`config.mk`:
```
export PLATFORM = asap7
export DESIGN_NAME = rob_dispatch_buffer
export DESIGN_NICKNAME = d
export VERILOG_FILES = /design/src/rtl/rob_pkg.sv /design/src/rtl/uop_pkg.sv /design/src/rtl/rob_dispatch_buffer.sv
export SDC_FILE = /design/constraint.sdc
export NUM_CORES = 1
export LEC_CHECK = 0
export ABC_CLOCK_PERIOD_IN_PS = 890
export BUFFER_PORTS_ARGS = -buffer_cell BUFx4_ASAP7_75t_R
export CAP_MARGIN = 20
export CELL_PAD_IN_SITES_DETAIL_PLACEMENT = 1
export CELL_PAD_IN_SITES_GLOBAL_PLACEMENT = 1
export CORE_ASPECT_RATIO = 1.1
export CORE_MARGIN = 1.2
export CORE_UTILIZATION = 49
export CORNER = WC
export DETAILED_ROUTE_END_ITERATION = 12
export PLACE_DENSITY_LB_ADDON = 0.3
export SYNTH_ARGS = -nofsm -noshare
export SYNTH_HDL_FRONTEND = slang
export SYNTH_SLANG_ARGS = --single-unit
```
`constraint.sdc`:
```
# times in ps, capacitances in fF
create_clock -name clk_in -period 890 [get_ports clk_in]
set_input_delay 89 -clock clk_in [delete_from_list [all_inputs] [get_ports clk_in]]
set_output_delay 89 -clock clk_in [all_outputs]
set_load 5 [all_outputs]
```
`src/rtl/rob_pkg.sv`:
```
// Reorder-buffer types and sizing shared by dispatch and the ROB itself.
package rob_pkg;
  localparam int ROB_ENTRIES        = 16;
  localparam int DISPATCH_BUF_DEPTH = 8;

  typedef enum logic [1:0] {
    ST_EMPTY = 2'd0,
    ST_WAIT  = 2'd1,
    ST_READY = 2'd2,
    ST_DONE  = 2'd3
  } rob_status_e;

  typedef struct packed {
    rob_status_e status;
    logic [5:0]  dst_preg;
    logic [5:0]  old_preg;
    logic [15:0] pc;
  } rob_entry;
endpackage

```
`src/rtl/uop_pkg.sv`:
```
// Front-end micro-op constants shared by the rename and dispatch stages.
package uop_pkg;
  localparam int INSTR_Q_WIDTH = 2;
endpackage

```
`src/rtl/rob_dispatch_buffer.sv`:
```
// Decoupling FIFO between rename and ROB enqueue; moves up to Q_WIDTH entries per side per cycle.
// Optional stall perf counter enabled by defining DISPATCH_PERF_CNT_EN.
module rob_dispatch_buffer
  import rob_pkg::*;
#(
  parameter int Q_WIDTH   = uop_pkg::INSTR_Q_WIDTH,
  parameter int BUF_DEPTH = DISPATCH_BUF_DEPTH,
  parameter int ROB_DEPTH = ROB_ENTRIES
) (
  input  logic                               clk_in,
  input  logic                               rst_N_in,
  input  logic                               flush_in,
  input  rob_entry [Q_WIDTH-1:0]             ren_entries_in,
  input  logic [$clog2(Q_WIDTH+1)-1:0]       ren_count_in,
  output logic                               ren_ready_out,
  input  logic [$clog2(ROB_DEPTH)-1:0]       rob_size_in,
  output rob_entry [Q_WIDTH-1:0]             rob_entries_out,
  output logic [$clog2(Q_WIDTH+1)-1:0]       rob_enq_out,
`ifdef DISPATCH_PERF_CNT_EN
  output logic [$clog2(BUF_DEPTH+1)-1:0]     occupancy_out,
  output logic [31:0]                        stall_cycles_out
`else
  output logic [$clog2(BUF_DEPTH+1)-1:0]     occupancy_out
`endif
);

  localparam int CNT_W = $clog2(Q_WIDTH+1);
  localparam int OCC_W = $clog2(BUF_DEPTH+1);
  localparam int PTR_W = $clog2(BUF_DEPTH);

  logic [PTR_W-1:0] head_q, head_d, tail_q, tail_d;
  logic [OCC_W-1:0] occ_q, occ_d;
  rob_entry         mem_q [BUF_DEPTH];
  rob_entry         mem_d [BUF_DEPTH];
  logic [CNT_W-1:0] enq, acc;
  logic             ready;

  always_comb begin : ctrl
    logic [31:0] free_w;
    logic [31:0] lim_w;
    ready = rst_N_in && !flush_in &&
            ((32'(BUF_DEPTH) - 32'(occ_q)) >= 32'(Q_WIDTH));
    // The ROB keeps one slot spare, so it is full at ROB_DEPTH-1 entries.
    if (32'(rob_size_in) >= 32'(ROB_DEPTH - 1)) free_w = '0;
    else free_w = 32'(ROB_DEPTH - 1) - 32'(rob_size_in);
    lim_w = 32'(occ_q);
    if (32'(Q_WIDTH) < lim_w) lim_w = 32'(Q_WIDTH);
    if (free_w < lim_w) lim_w = free_w;
    enq = (rst_N_in && !flush_in) ? CNT_W'(lim_w) : '0;
    acc = '0;
    if (ready) acc = (32'(ren_count_in) > 32'(Q_WIDTH)) ? CNT_W'(Q_WIDTH) : ren_count_in;
  end

  always_comb begin : wr_path
    rob_entry ent;
    ent   = '0;
    mem_d = mem_q;
    for (int i = 0; i < Q_WIDTH; i++) begin
      if (i < int'(acc)) begin
        ent        = ren_entries_in[i];
        ent.status = ST_READY;
        mem_d[tail_q + PTR_W'(i)] = ent;
      end
    end
  end

  always_comb begin : rd_path
    rob_entries_out = '0;
    for (int i = 0; i < Q_WIDTH; i++) begin
      if (i < int'(enq)) rob_entries_out[i] = mem_q[head_q + PTR_W'(i)];
    end
  end

  always_comb begin : ptr_next
    head_d = head_q + PTR_W'(enq);
    tail_d = tail_q + PTR_W'(acc);
    occ_d  = occ_q + OCC_W'(acc) - OCC_W'(enq);
    if (flush_in) begin
      head_d = '0;
      tail_d = '0;
      occ_d  = '0;
    end
  end

  always_ff @(posedge clk_in) begin
    if (!rst_N_in) begin
      head_q <= '0;
      tail_q <= '0;
      occ_q  <= '0;
    end else begin
      head_q <= head_d;
      tail_q <= tail_d;
      occ_q  <= occ_d;
    end
  end

  // Entry storage is never reset; occupancy alone decides what is valid.
  always_ff @(posedge clk_in) begin
    mem_q <= mem_d;
  end

`ifdef DISPATCH_PERF_CNT_EN
  logic [31:0] stall_q, stall_d;

  always_comb begin
    stall_d = stall_q;
    if ((occ_q != '0) && (enq == '0) && !flush_in && (stall_q != '1))
      stall_d = stall_q + 32'd1;
  end

  always_ff @(posedge clk_in) begin
    if (!rst_N_in) stall_q <= '0;
    else stall_q <= stall_d;
  end

  assign stall_cycles_out = stall_q;
`endif

  assign ren_ready_out = ready;
  assign rob_enq_out   = enq;
  assign occupancy_out = occ_q;

endmodule
```
Yosys cells after proc, flatten, opt, wreduce, memory -nomap -nowiden
Cells that the tools add are included.

word-level totals
  register bits after elaboration = 250
  input bits = 69
  output and inout port bits = 67
  logic and storage cells = 91

operators by class
  $add $sub $neg = 8
  order comparisons = 15
  mux-type cells = 22
  bitwise logic cells = 5
  reductions and logical operators = 6

operators with widths
  cell                 count
  $bwmux 240           2
  $mux 240             2
  $mux 30              8
  $bmux 30 s3          2
  $demux 30 s3         2
  $ge 32x2->1 const B  1
  $lt 32x4->1          1
  $mux 32              1
  $ge 4x4->1 const B   5
  $not 3->4            4
  $sub 4x4->5 const A  2
  $lt 1x2->1 const A   4
  $lt 4x1->1 const B   2
  $mux 2               4
  $add 3x1->3 const B  2
  $add 3x2->3          2
  $add 4x2->4          1
  $logic_and 1x1->1    4
  $lt 2x4->1 const A   1
  $mux 4               1
  $sub 4x2->4          1
  $gt 2x2->1 const B   1
  $reduce_or 2->1      1
  $logic_not 1->1      1
  $not 1->1            1

Longest topological paths before layout
Gate-level depths: netlist of the first run.

  word-level depth = 9
  depth in mapped cells = 16
  mapped depth without buffers = 13

Worst setup path after synthesis of the first run
Ideal clock, no wire load.

  kind = reg-to-reg
  start = register occ_q[2] (netlist: occupancy_out[2])
  end = register occ_q[3] (netlist: occupancy_out[3])
  library setup time = 28.1 ps
  arrival = 722.4 ps
  required time = 861.9 ps
  slack = 139.5 ps
  stages on the path, launching flop included = 16
  path buffers = 2
  clock period less this slack = 750.5 ps
  path through = DFFHQNx1 INVx3 OR4x1 BUFx6f AND3x1 BUFx2 NAND2x1 INVx1 FAx1 INVx1 FAx1 INVx1 FAx1 XNOR2x2 XNOR2x2 AND2x2

on the way
  cells in the longest elaborated chain, start to end = 6
  elaborated cells on any way between the ends = 11
  those cells by class = add/sub (3); order compare (3); mux (4); reduce/logical (1)

RTL lines
  element                   RTL line                   text
  start: declaration        rob_dispatch_buffer.sv:32  logic [OCC_W-1:0] occ_q, occ_d;
  start signal: assignment  rob_dispatch_buffer.sv:89  occ_q <= '0;
  start signal: assignment  rob_dispatch_buffer.sv:93  occ_q <= occ_d;
  $sub 4x4->5               rob_dispatch_buffer.sv:42  ((32'(BUF_DEPTH) - 32'(occ_q)) >= 32'(Q_WIDTH));
  $ge 32x2->1               rob_dispatch_buffer.sv:42
  $logic_and 1x1->1         rob_dispatch_buffer.sv:41  ready = rst_N_in && !flush_in &&
  named net ren_ready_out   rob_dispatch_buffer.sv:15  output logic ren_ready_out,
  $mux 2                    rob_dispatch_buffer.sv:51  if (ready) acc = (32'(ren_count_in) > 32'(Q_WIDTH)) ? CNT_W'(Q_WIDTH) : ren_count_in;
  $add 4x2->4               rob_dispatch_buffer.sv:77  occ_d = occ_q + OCC_W'(acc) - OCC_W'(enq);
  $sub 4x2->4               rob_dispatch_buffer.sv:77

The timed path passes the listed nets, and every way through them passes these cells.
A chain may end at the register's enable or synchronous reset.

==> results of run 1 <==
## through the flow
| step | setup WS (ps) | cell area [sq um] | instances | total power, mW | util, % |
|---|---|---|---|---|---|
| floorplan | 139 | 251 | 1951 | 0.798 | - |
| global placement | 177 | 252 | 2039 | 0.859 | 49.8 |
| detailed placement | 177 | 252 | 2039 | 0.866 | 49.8 |
| CTS | 52.4 | 259 | 2067 | 1.08 | 51.2 |
| global route | 23.5 | 259 | 2067 | 1.11 | 51.2 |
| finish | 40.4 | 259 | 2067 | 1.09 | 51.2 |
## cells by family (layout without fill, tap and decap cells)
logic type | count (synthesis) | count (layout) | share of synthesized area [%]
adders and majority gates | 5 | 5 | 0.406
and+or+nand+nor | 567 | 567 | 20.6
xor gates and xnor gates | 5 | 5 | 0.319
AOI/OAI and AO/OA | 771 | 771 | 39.3
DFF | 250 | 250 | 29.0
buffers and inverters | 353 | 295 | 10.4
## worst paths after layout
kind | from | endpoint | slack [ps]
min reg2reg | mem_q[208] | mem_q[208] | 77
max | head_q[1] | rob_entries_out[19] | 40
min | rst_N_in | head_q[2] | 10
max reg2reg | tail_q[1] | mem_q[215] | 135
## worst reg2reg max path, delay by kind of cell (launching register included)
family	cells	stage delay (ps)
buf+inv	2	257
simple gates	2	229
flops	1	167
compound gates	1	73
## synthesized netlist by cell type (28+ instances only)
cell type,count
DFFHQNx1_ASAP7_75t_R,250
OA211x2_ASAP7_75t_R,97
NOR2x1_ASAP7_75t_R,226
OA222x2_ASAP7_75t_R,35
BUFx2_ASAP7_75t_R,218
AOI21x1_ASAP7_75t_R,28
AO32x1_ASAP7_75t_R,31
INVx1_ASAP7_75t_R,78
AO21x1_ASAP7_75t_R,113
AND3x1_ASAP7_75t_R,36
AND2x2_ASAP7_75t_R,115
NAND2x1_ASAP7_75t_R,98
AO22x1_ASAP7_75t_R,200
BUFx3_ASAP7_75t_R,31
OA22x2_ASAP7_75t_R,216
## area by class of cell
| cell class | count | area [sq um] |
|---|---|---|
| fillers | 3275 | 247 |
| multi-input cells | 1348 | 152 |
| flip-flops and latches | 250 | 73.0 |
| repair buffers | 183 | 18.0 |
| clock buffers | 23 | 6.49 |
| well taps | 174 | 5.07 |
| inverters | 84 | 3.88 |
| clock inverters | 5 | 0.642 |
## state kept, by name, indices dropped and copies added, names as in the netlist
name,cells
mem_q,240
tail_q,3
occupancy_out,4
head_q,3
## power groups by stage
| stage | registers [mW] | logic, mW | clock network (mW) |
|---|---|---|---|
| after floorplan | 0.401 | 0.397 | 0 |
| after global placement | 0.407 | 0.452 | 0 |
| after detailed placement | 0.409 | 0.457 | 0 |
| after CTS | 0.400 | 0.459 | 0.223 |
| after global routing | 0.404 | 0.479 | 0.231 |
| final | 0.401 | 0.462 | 0.224 |
## per-layer routing
metal  global-route usage [%]  vias to the layer above  wire length (um)
M1                          -                     6979                 -
M2                       31.5                    11465              2680
M3                       30.3                     1428              3810
M4                       3.07                      124               896
M5                       2.33                        0               190
M6                          0                        0                 0
M7                          0                        -                 0
==> run summary, run 1 <==
FLOORPLANNING
-------------------------------------------------------------------------------------
Die width ..............................................................      24.0 um
Number of rows created at floorplan ....................................           87
Floorplan die area .....................................................    627 sq um
Core area ..............................................................    506 sq um
I/O pin count ..........................................................          136
Floorplan die height ...................................................      26.1 um
Starting Density .......................................................        49.6%

STA
-------------------------------------------------------------------------------------
Minimum period implied by the final worst setup slack ..................       850 ps
Final Skew .............................................................      12.5 ps
Slew at the pin closest to its max-slew limit ..........................       266 ps
Number of pins with negative max-slew slack in the final report ........            0
Relative slew slack ....................................................        16.9%
Fin Hold WS ............................................................      9.67 ps
Final hold vios ........................................................            0
Number of setup violations in the final report .........................            0
Final setup TNS ........................................................         0 ps
Final clock period utilization by the worst path .......................        95.5%
Max Freq ...............................................................     1180 MHz
Unrepaired setup endpoints after global routing ........................        false

GRT
-------------------------------------------------------------------------------------
Number of global-route vias before repair ..............................        17.8k
First-pass GRT wire length .............................................      10.9 mm
GRT Resource Usage Total ...............................................        13.9%
GRT Residual Overflow ..................................................            0
Largest net degree at the start of global routing ......................           90

FINISH
-------------------------------------------------------------------------------------
Layout cell share with drive strength beyond 1 .........................        38.8%
Most frequent standard cell in the layout excluding fill and tap cells . DFFHQNx1_ASAP7_75t_R
Total Nets Final .......................................................         1958
Top library cells by usage in the layout, fill and taps aside .......... 247 x DFFHQNx1_ASAP7_75t_R, 226 x NOR2x1_ASAP7_75t_R, 216 x OA22x2_ASAP7_75t_R, 200 x AO22x1_ASAP7_75t_R, 131 x BUFx4_ASAP7_75t_R
Number of diodes .......................................................            0
Area added between synthesis and finish ................................        3.17%

CTS
-------------------------------------------------------------------------------------
CTS tree ...............................................................        built
Register clock-pin slew on the reported worst setup and hold paths .....        24 ps
CTS-repair resized insts ...............................................            0
Count of hold-fix buffers inserted at cts ..............................            0
H-tree Lvls ............................................................            1
Clock tree sinks .......................................................          250
Clock root buffer ...................................................... BUFx8_ASAP7_75t_R
Cts bufs inserted ......................................................           17
Clock buffer depth .....................................................            3
Total setup buffers inserted after CTS .................................            0
Clock insertion delay at the later pin of the skew report ..............       124 ps

PLACE
-------------------------------------------------------------------------------------
Count of buffers from port buffering ...................................          131
Final weighted congestion in routability-driven placement ..............        0.577
HPWL after detailed placement ..........................................      4.67 mm

SYNTHESIS
-------------------------------------------------------------------------------------
Mapped Cells ...........................................................         1951
Synthesis warning total ................................................            1
Ys flop type ........................................................... DFFHQNx1_ASAP7_75t_R
Area share of the leading cell type in the synthesized netlist .........        29.0%
Synthesized netlist net count ..........................................         2025
Synthesized area per cell ..............................................  0.129 sq um
Leading cell types by total area after synthesis ....................... DFFHQNx1_ASAP7_75t_R 29%, OA22x2_ASAP7_75t_R 13%, AO22x1_ASAP7_75t_R 10%
Async set-or-reset flop fraction in the synthesized netlist ............           0%
Mapped Area ............................................................    251 sq um
Cell taking the most area after synthesis .............................. DFFHQNx1_ASAP7_75t_R
Sequential-to-total area share from yosys stat .........................        29.0%
Count of different cell masters after synthesis ........................           44
Flip-flop and latch count after synthesis ..............................          250

WORST SETUP PATH
-------------------------------------------------------------------------------------
Worst Reg2Reg Path Length in Cells .....................................            5
Critical Path End Type .................................................   output pin
Highest-delay cell along the critical path ............................. DFFHQNx3_ASAP7_75t_R
Buffering stage count on the worst path with inverters included ........            3
Crit path largest cell delay ...........................................       180 ps
Required time at the worst-slack endpoint ..............................       801 ps
Kind of critical path ..................................................   reg -> out
Crit path max-delay family ............................................. buffers and inverters
Largest driver fanout on the critical path .............................           49
Cell-by-cell trace of the critical path ................................ INVx4, BUFx6f, AO21x1, OA222x2, NAND2x1, OA211x2, BUFx4
Critical path startpoint category ......................................    flip-flop
Levels on crit path ....................................................            7
Data arrival time of the critical path .................................       761 ps

RUN STATUS
-------------------------------------------------------------------------------------
Status ................................................................. finished clean

DRT
-------------------------------------------------------------------------------------
Post-DR wirelength/cell ................................................      3.66 um
Total number of vias ...................................................        20.0k
Routed WL ..............................................................      7.57 mm
Count of nets left with antenna violations after detail routing ........            0
DRC ....................................................................            0
Total iterations of the first detailed-routing run .....................            4
DR iter-0 viols ........................................................          545
Via/cell ratio .........................................................         9.67

POWER AND IR DROP
-------------------------------------------------------------------------------------
Comb power frac ........................................................        42.5%
Worst vdd rail ir drop .................................................      2.37 mV
Fraction of power spent switching nets .................................        32.9%
Net switching power ....................................................     0.357 mW
Cell Int Power .........................................................     0.726 mW
Power per cell area .................................................... 4190 nW/um^2
Power share of the sequential group ....................................        36.9%
Portion of total power attributed to the clock network .................        20.6%
Static leakage .........................................................      3470 nW

RUN
-------------------------------------------------------------------------------------
Max-Cap Viols ..........................................................            0

MIN PATH
-------------------------------------------------------------------------------------
Class of the most critical hold timing path ............................    in -> reg
Number of cells on the worst hold path .................................            2

Note: power is estimated with default switching activity, not from simulation.
==> run 2, diff against run 1 <==
--- a/config.mk
+++ b/config.mk
@@ -15,7 +15,7 @@
 export CORE_UTILIZATION = 49
 export CORNER = WC
 export DETAILED_ROUTE_END_ITERATION = 12
-export PLACE_DENSITY_LB_ADDON = 0.3
+export PLACE_DENSITY = 0.88
 export SYNTH_ARGS = -nofsm -noshare
 export SYNTH_HDL_FRONTEND = slang
 export SYNTH_SLANG_ARGS = --single-unit
==> run 2 against run 1 <==
Compared with the run above:
- critical path depth unchanged
- clock skew is 0.84 ps lower
- cell area down 0.42%
- largest cell class unchanged
- largest power group unchanged
- sequential cell count is the same
- combinational power is essentially flat
- sequential power about the same
- worst hold slack improved by 1.9 ps
==> run summary, run 2 (synthesis results as in run 1) <==
RUN STATUS
-------------------------------------------------------------------------------------
Status ................................................................. finished clean

CTS
-------------------------------------------------------------------------------------
Clock tree sinks .......................................................          250
Clock buffer depth .....................................................            3
Total setup buffers inserted after CTS .................................            0
H-tree Lvls ............................................................            1
Clock insertion delay at the later pin of the skew report ..............       123 ps
Cts bufs inserted ......................................................           17
Register clock-pin slew on the reported worst setup and hold paths .....        22 ps
Clock root buffer ...................................................... BUFx8_ASAP7_75t_R
CTS tree ...............................................................        built
CTS-repair resized insts ...............................................            0
Count of hold-fix buffers inserted at cts ..............................            0

WORST SETUP PATH
-------------------------------------------------------------------------------------
Cell-by-cell trace of the critical path ................................ BUFx6f, NAND2x1, BUFx3, OA222x2, NAND2x1, OA211x2, BUFx4
Data arrival time of the critical path .................................       754 ps
Kind of critical path ..................................................   reg -> out
Cell repeated most along the worst path ................................ NAND2x1_ASAP7_75t_R
Critical Path End Type .................................................   output pin
Crit path largest cell delay ...........................................       151 ps
Highest-delay cell along the critical path ............................. DFFHQNx3_ASAP7_75t_R
Critical path startpoint category ......................................    flip-flop
Largest driver fanout on the critical path .............................           94
Required time at the worst-slack endpoint ..............................       801 ps

STA
-------------------------------------------------------------------------------------
Slew at the pin closest to its max-slew limit ..........................       282 ps
Final Skew .............................................................      11.7 ps
Relative slew slack ....................................................        12.0%
Number of setup violations in the final report .........................            0
Final clock period utilization by the worst path .......................        94.7%
Max Freq ...............................................................     1190 MHz
Number of pins with negative max-slew slack in the final report ........            0
Final hold vios ........................................................            0
Worst Setup Slack, final ...............................................      47.3 ps
Minimum period implied by the final worst setup slack ..................       843 ps
Unrepaired setup endpoints after global routing ........................        false
Final setup TNS ........................................................         0 ps

RUN
-------------------------------------------------------------------------------------
Max-Cap Viols ..........................................................            0

FLOORPLANNING
-------------------------------------------------------------------------------------
Number of rows created at floorplan ....................................           87
Core area ..............................................................    506 sq um
Floorplan die height ...................................................      26.1 um
Starting Density .......................................................        49.6%
Die width ..............................................................      24.0 um
I/O pin count ..........................................................          136
Floorplan die area .....................................................    627 sq um

FINISH
-------------------------------------------------------------------------------------
Total Nets Final .......................................................         1953
Most frequent standard cell in the layout excluding fill and tap cells . DFFHQNx1_ASAP7_75t_R
Number of diodes .......................................................            0
Top library cells by usage in the layout, fill and taps aside .......... 247 x DFFHQNx1_ASAP7_75t_R, 226 x NOR2x1_ASAP7_75t_R, 216 x OA22x2_ASAP7_75t_R, 200 x AO22x1_ASAP7_75t_R, 131 x BUFx4_ASAP7_75t_R
Area added between synthesis and finish ................................        2.74%
Largest register by flop count .........................................        mem_q
Layout cell share with drive strength beyond 1 .........................        38.6%
Number of flip-flops under the largest register name ...................          240

DRT
-------------------------------------------------------------------------------------
Total iterations of the first detailed-routing run .....................            5
Routed WL ..............................................................      7.48 mm
DRC ....................................................................            0
Count of nets left with antenna violations after detail routing ........            0
DR iter-0 viols ........................................................          568
Via/cell ratio .........................................................         9.81
Total number of vias ...................................................        20.2k
Post-DR wirelength/cell ................................................      3.63 um

GRT
-------------------------------------------------------------------------------------
Largest net degree at the start of global routing ......................           95
Number of global-route vias before repair ..............................        18.2k
GRT Resource Usage Total ...............................................        13.7%
First-pass GRT wire length .............................................      10.8 mm
GRT Residual Overflow ..................................................            0

PLACE
-------------------------------------------------------------------------------------
Final weighted congestion in routability-driven placement ..............        0.577
Post-placement worst setup slack .......................................       162 ps
Count of buffers from port buffering ...................................          131
HPWL after detailed placement ..........................................      4.56 mm

MIN PATH
-------------------------------------------------------------------------------------
Class of the most critical hold timing path ............................    in -> reg

POWER AND IR DROP
-------------------------------------------------------------------------------------
Power per cell area .................................................... 4130 nW/um^2
Worst vdd rail ir drop .................................................      1.83 mV
Static leakage .........................................................      3450 nW

run 2: changes by cell type in the layout (fill, tap and decap cells not counted):
cell	before	now
INVx3_ASAP7_75t_R	5	2
BUFx2_ASAP7_75t_R	33	24
BUFx24_ASAP7_75t_R	2	0
BUFx5_ASAP7_75t_R	10	13
BUFx4f_ASAP7_75t_R	1	5
INVx4_ASAP7_75t_R	3	2
BUFx10_ASAP7_75t_R	2	1
BUFx6f_ASAP7_75t_R	4	5
run 2: power by group:
part           internal [mW]  switching [mW]  total (mW)  leakage, nW
clock network          0.106          0.0956       0.202          126
logic                  0.248           0.213       0.463         2530
registers              0.355          0.0447       0.400          792
run 2: per-stage QoR:
step | util (%) | power [mW] | std cells | hold slack [ps] | cell area, sq um
after floorplan | - | 0.798 | 1951 | 74.9 | 251
after global placement | 49.8 | 0.857 | 2034 | 77.5 | 252
after detailed placement | 49.8 | 0.866 | 2034 | 79.6 | 252
after CTS | 51.0 | 1.06 | 2059 | 8.31 | 258
after global routing | 51.0 | 1.09 | 2059 | 7.97 | 258
final | 51.0 | 1.07 | 2059 | 11.6 | 258
run 2: critical path: cells and delay by family, from the launching register on:
family          cells  cell delay (ps)
simple gates        2               65
compound gates      2              150
buf+inv             3              242
flops               1              151
run 2: cell type report:
cell class | count | area [sq um]
fill | 3251 | 248
multi-input combinational | 1348 | 152
sequential | 250 | 73.0
timing repair buffer | 178 | 17.8
clock buffer | 24 | 5.88
tap | 174 | 5.07
inverter | 84 | 3.86
clock inverter | 1 | 0.350
run 2: worst paths after layout:
| check | depth (start not counted) | to | startpoint | slack, ps |
|---|---|---|---|---|
| worst min-delay path | 2 | tail_q[2] | rst_N_in | 12 |
| worst min register to register | 1 | mem_q[29] | mem_q[29] | 80 |
| worst max register to register | 7 | mem_q[30] | occupancy_out[2] | 142 |
| worst max-delay path | 7 | rob_entries_out[16] | head_q[1] | 47 |
run 2: per-layer routing:
metal	global-route usage, %	vias to the layer above	wire (um)
M5	2.41	2	187
M2	30.7	11267	2460
M1	-	6966	-
M4	3.09	154	1060
M7	0	-	0
M6	0	0	3
M3	29.7	1801	3780
==> run 3, diff against run 2 <==
--- a/config.mk
+++ b/config.mk
@@ -5,6 +5,7 @@
 export SDC_FILE = /design/constraint.sdc
 export NUM_CORES = 1
 export LEC_CHECK = 0
+export ABC_AREA = 1
 export ABC_CLOCK_PERIOD_IN_PS = 890
 export BUFFER_PORTS_ARGS = -buffer_cell BUFx4_ASAP7_75t_R
 export CAP_MARGIN = 20
@@ -15,7 +16,7 @@
 export CORE_UTILIZATION = 49
 export CORNER = WC
 export DETAILED_ROUTE_END_ITERATION = 12
-export PLACE_DENSITY = 0.88
+export PLACE_DENSITY = 0.87
 export SYNTH_ARGS = -nofsm -noshare
 export SYNTH_HDL_FRONTEND = slang
 export SYNTH_SLANG_ARGS = --single-unit
==> run 3 against run 2 <==
Compared with the run above:
- power shrank 32%
- first-iteration DRC count shrank 59%
- fmax shrank 1.6%
- clock-buffer cell count grew 3
- cell area shrank 8.1%
- core utilization grew 0.60 points
- sequential cell count is the same
- routed wire length shrank 9.1%
- clock skew shrank 1.3 ps
- highest routed layer is now M5
==> run summary, run 3 <==
SYNTHESIS
-------------------------------------------------------------------------------------
Flip-flop and latch count after synthesis ..............................          250
Async set-or-reset flop fraction in the synthesized netlist ............           0%
Compound-Gate Fraction of Synth Area ...................................        44.3%
Mapped Cells ...........................................................         1692
Sequential-to-total area share from yosys stat .........................        31.9%
Cell taking the most area after synthesis .............................. DFFHQNx1_ASAP7_75t_R
Ys flop type ........................................................... DFFHQNx1_ASAP7_75t_R
Area share of the leading cell type in the synthesized netlist .........        31.9%
Synthesized area per cell ..............................................  0.135 sq um
Simple-gate share of the synthesized area ..............................        10.9%
Synthesized netlist net count ..........................................         1766
Count of different cell masters after synthesis ........................           38
Adder and majority cell fraction of the synthesized area ...............       0.447%
Combinational family with the most area after synthesis ................ compound AO/OA/AOI/OAI gates
Library cell with the highest instance count after synthesis ........... DFFHQNx1_ASAP7_75t_R
Synthesis warning total ................................................            1
Top cells by count, synth .............................................. 250 x DFFHQNx1_ASAP7_75t_R, 234 x AOI22x1_ASAP7_75t_R, 229 x OAI21x1_ASAP7_75t_R
Area share of xor/xnor cells in the synthesized design .................      0.0702%
Mapped Area ............................................................    229 sq um
Leading cell types by total area after synthesis ....................... DFFHQNx1_ASAP7_75t_R 32%, AOI22x1_ASAP7_75t_R 15%, OAI21x1_ASAP7_75t_R 12%

DRT
-------------------------------------------------------------------------------------
Post-DR wirelength/cell ................................................      3.67 um
M4 layer wire length in the routed design ..............................       946 um
Via/cell ratio .........................................................         9.61
Total number of vias ...................................................        17.8k
Count of nets left with antenna violations after detail routing ........            0
Wire length on M2 ......................................................      2.23 mm
WL M3 ..................................................................      3.42 mm
Total iterations of the first detailed-routing run .....................            4
Routed WL ..............................................................      6.80 mm
DR iter-0 viols ........................................................          231
DRC ....................................................................            0

GRT
-------------------------------------------------------------------------------------
GRT Resource Usage Total ...............................................        13.8%
GRT Residual Overflow ..................................................            0
Largest net degree at the start of global routing ......................           74
First-pass GRT wire length .............................................      9.78 mm
Number of global-route vias before repair ..............................        16.3k

CTS
-------------------------------------------------------------------------------------
Cts bufs inserted ......................................................           16
CTS tree ...............................................................        built
Clock insertion delay at the later pin of the skew report ..............       123 ps
Clock buffer depth .....................................................            3
Register clock-pin slew on the reported worst setup and hold paths .....        23 ps
Clock root buffer ...................................................... BUFx8_ASAP7_75t_R
H-tree Lvls ............................................................            1
Clock tree sinks .......................................................          250

PLACE
-------------------------------------------------------------------------------------
Cell area reported after detailed placement ............................    230 sq um
Final weighted congestion in routability-driven placement ..............        0.580
Count of buffers from port buffering ...................................          131
HPWL after detailed placement ..........................................      4.07 mm
Post-placement worst setup slack .......................................       157 ps
Cell count after placement .............................................         1823

FLOORPLANNING
-------------------------------------------------------------------------------------
Starting Density .......................................................        49.7%
Die width ..............................................................      23.0 um
Core area ..............................................................    460 sq um
Floorplan die area .....................................................    576 sq um
Number of rows created at floorplan ....................................           83
I/O pin count ..........................................................          136
Floorplan die height ...................................................      25.1 um

FINISH
-------------------------------------------------------------------------------------
FF+latch area ..........................................................   72.9 sq um
Top library cells by usage in the layout, fill and taps aside .......... 247 x DFFHQNx1_ASAP7_75t_R, 234 x AOI22x1_ASAP7_75t_R, 229 x OAI21x1_ASAP7_75t_R, 152 x INVx1_ASAP7_75t_R, 131 x BUFx4_ASAP7_75t_R
Area occupied by multi-input gates .....................................    127 sq um
Largest register by flop count .........................................        mem_q
Layout cell share with drive strength beyond 1 .........................        23.6%
Most frequent standard cell in the layout excluding fill and tap cells . DFFHQNx1_ASAP7_75t_R
Area added between synthesis and finish ................................        3.82%
Number of diodes .......................................................            0
# fillers ..............................................................         2932
Post-layout instance count excluding filler cells ......................         1852
Number of flip-flops under the largest register name ...................          240
Area of all placed cells without fillers ...............................    237 sq um
Total Nets Final .......................................................         1750

WORST SETUP PATH
-------------------------------------------------------------------------------------
Data arrival time of the critical path .................................       768 ps
Worst Reg2Reg Path Length in Cells .....................................           10
Endpoint of the worst-slack reg-to-reg timing path .....................    mem_q[68]
Largest driver fanout on the critical path .............................           11
Critical Path End Type .................................................   output pin
Kind of critical path ..................................................   reg -> out
Critical path startpoint category ......................................    flip-flop
Required time at the worst-slack endpoint ..............................       801 ps
Worst reg2reg path startpoint .......................................... occupancy_out[2]
Worst R2R Setup Slack ..................................................       224 ps

POWER AND IR DROP
-------------------------------------------------------------------------------------
Power per cell area .................................................... 3060 nW/um^2
Static leakage .........................................................      3140 nW
Worst vdd rail ir drop .................................................      1.41 mV

STA
-------------------------------------------------------------------------------------
Max Freq ...............................................................     1170 MHz
Fin Hold WS ............................................................      6.01 ps
Number of setup violations in the final report .........................            0
Slew at the pin closest to its max-slew limit ..........................       278 ps
Unrepaired setup endpoints after global routing ........................        false
Final setup TNS ........................................................         0 ps
Minimum period implied by the final worst setup slack ..................       857 ps
Relative slew slack ....................................................        13.1%
Number of pins with negative max-slew slack in the final report ........            0
Final hold vios ........................................................            0
Final clock period utilization by the worst path .......................        96.3%
Worst Setup Slack, final ...............................................      33.4 ps
Final Skew .............................................................      10.4 ps

MIN PATH
-------------------------------------------------------------------------------------
Hold path startpoint ...................................................     flush_in
Number of cells on the worst hold path .................................            3
Class of the most critical hold timing path ............................    in -> reg
Endpoint of the worst hold path ........................................    tail_q[1]

RUN STATUS
-------------------------------------------------------------------------------------
Status ................................................................. finished clean

RUN
-------------------------------------------------------------------------------------
Max-Cap Viols ..........................................................            0

==> run 3: cell count changes after synthesis, sizes merged, moves of 59 or more <==
cell / change
AOI22: +218
OA22: -208
OR3: +61
NOR2: -170
OAI21: +218
AO21: -59
AND2: -87
AO22: -150
OA21: +72
NAND2: -63
INV: +80
==> run 3: critical path: stages, from the launching register on <==
cell and delay (ps):
DFFHQNx1_ASAP7_75t_R 126, NAND2x2_ASAP7_75t_R 55, NOR2x1_ASAP7_75t_R 33, AOI21x1_ASAP7_75t_R 25
OAI21x1_ASAP7_75t_R 27, AOI21x1_ASAP7_75t_R 38, NAND2x1_ASAP7_75t_R 100, NAND2x1_ASAP7_75t_R 118
AND3x1_ASAP7_75t_R 66, BUFx4_ASAP7_75t_R 47
==> run 3: logic make-up after synthesis <==
| logic type | Yosys count |
|---|---|
| flip-flops | 250 |
| AND/OR/NAND/NOR | 270 |
| XOR/XNOR | 1 |
| AO/OA/AOI/OAI | 791 |
| adder cells (fa/ha/maj) | 5 |
| buffers and inverters | 375 |
==> run 3: metrics by stage <==
stage | util (%) | power (mW)
finish | 51.6 | 0.726
global route | 51.6 | 0.740
CTS | 51.6 | 0.723
detailed placement | 50.1 | 0.516
global placement | 50.1 | 0.511
floorplan | - | 0.492
==> run 3: worst max path at each step <==
stage / start / endpoint / slack [ps] / cells after the start
2_1_floorplan: occupancy_out[2] / occupancy_out[2] / 203 / 13
3_3_place_gp: head_q[1] / rob_entries_out[30] / 165 / 7
3_5_place_dp: head_q[1] / rob_entries_out[30] / 157 / 7
4_1_cts: head_q[1] / rob_entries_out[30] / 22 / 7
5_1_grt: occupancy_out[2] / rob_entries_out[28] / 10 / 9
6_report: occupancy_out[2] / rob_entries_out[28] / 33 / 9
==> run 3: what timing repair did <==
action                                 in CTS  in global routing
setup endpoints to repair                   0                  1
resized for setup                           0                  1
hold buffers                                0                  1
endpoints found under the hold margin       0                  1
setup buffers                               0                  0
==> run 3: power breakdown <==
part | switching, mW | leakage (nW) | internal (mW)
clock network | 0.0964 | 142 | 0.121
logic | 0.0730 | 2200 | 0.0671
registers | 0.0373 | 802 | 0.328
==> run 3: final cells by class <==
type / count / share of cell area [%]
Multi-Input combinational cell: 1067 / 53.7
Timing Repair Buffer: 177 / 7.51
Clock inverter: 1 / 0.0430
Clock buffer: 27 / 2.80
Inverter: 164 / 3.18
Sequential cell: 250 / 30.7
Tap cell: 166 / 2.04
==> run 3: layer usage <==
metal  part of all wire, %  vias up  GRT usage [%]
M1                       -     6059              -
M5                     3.0        0           2.65
M3                      50     1523           29.5
M2                      33    10030           30.9
M4                      14      192           3.51
M6                       0        0              0
M7                       0        -              0
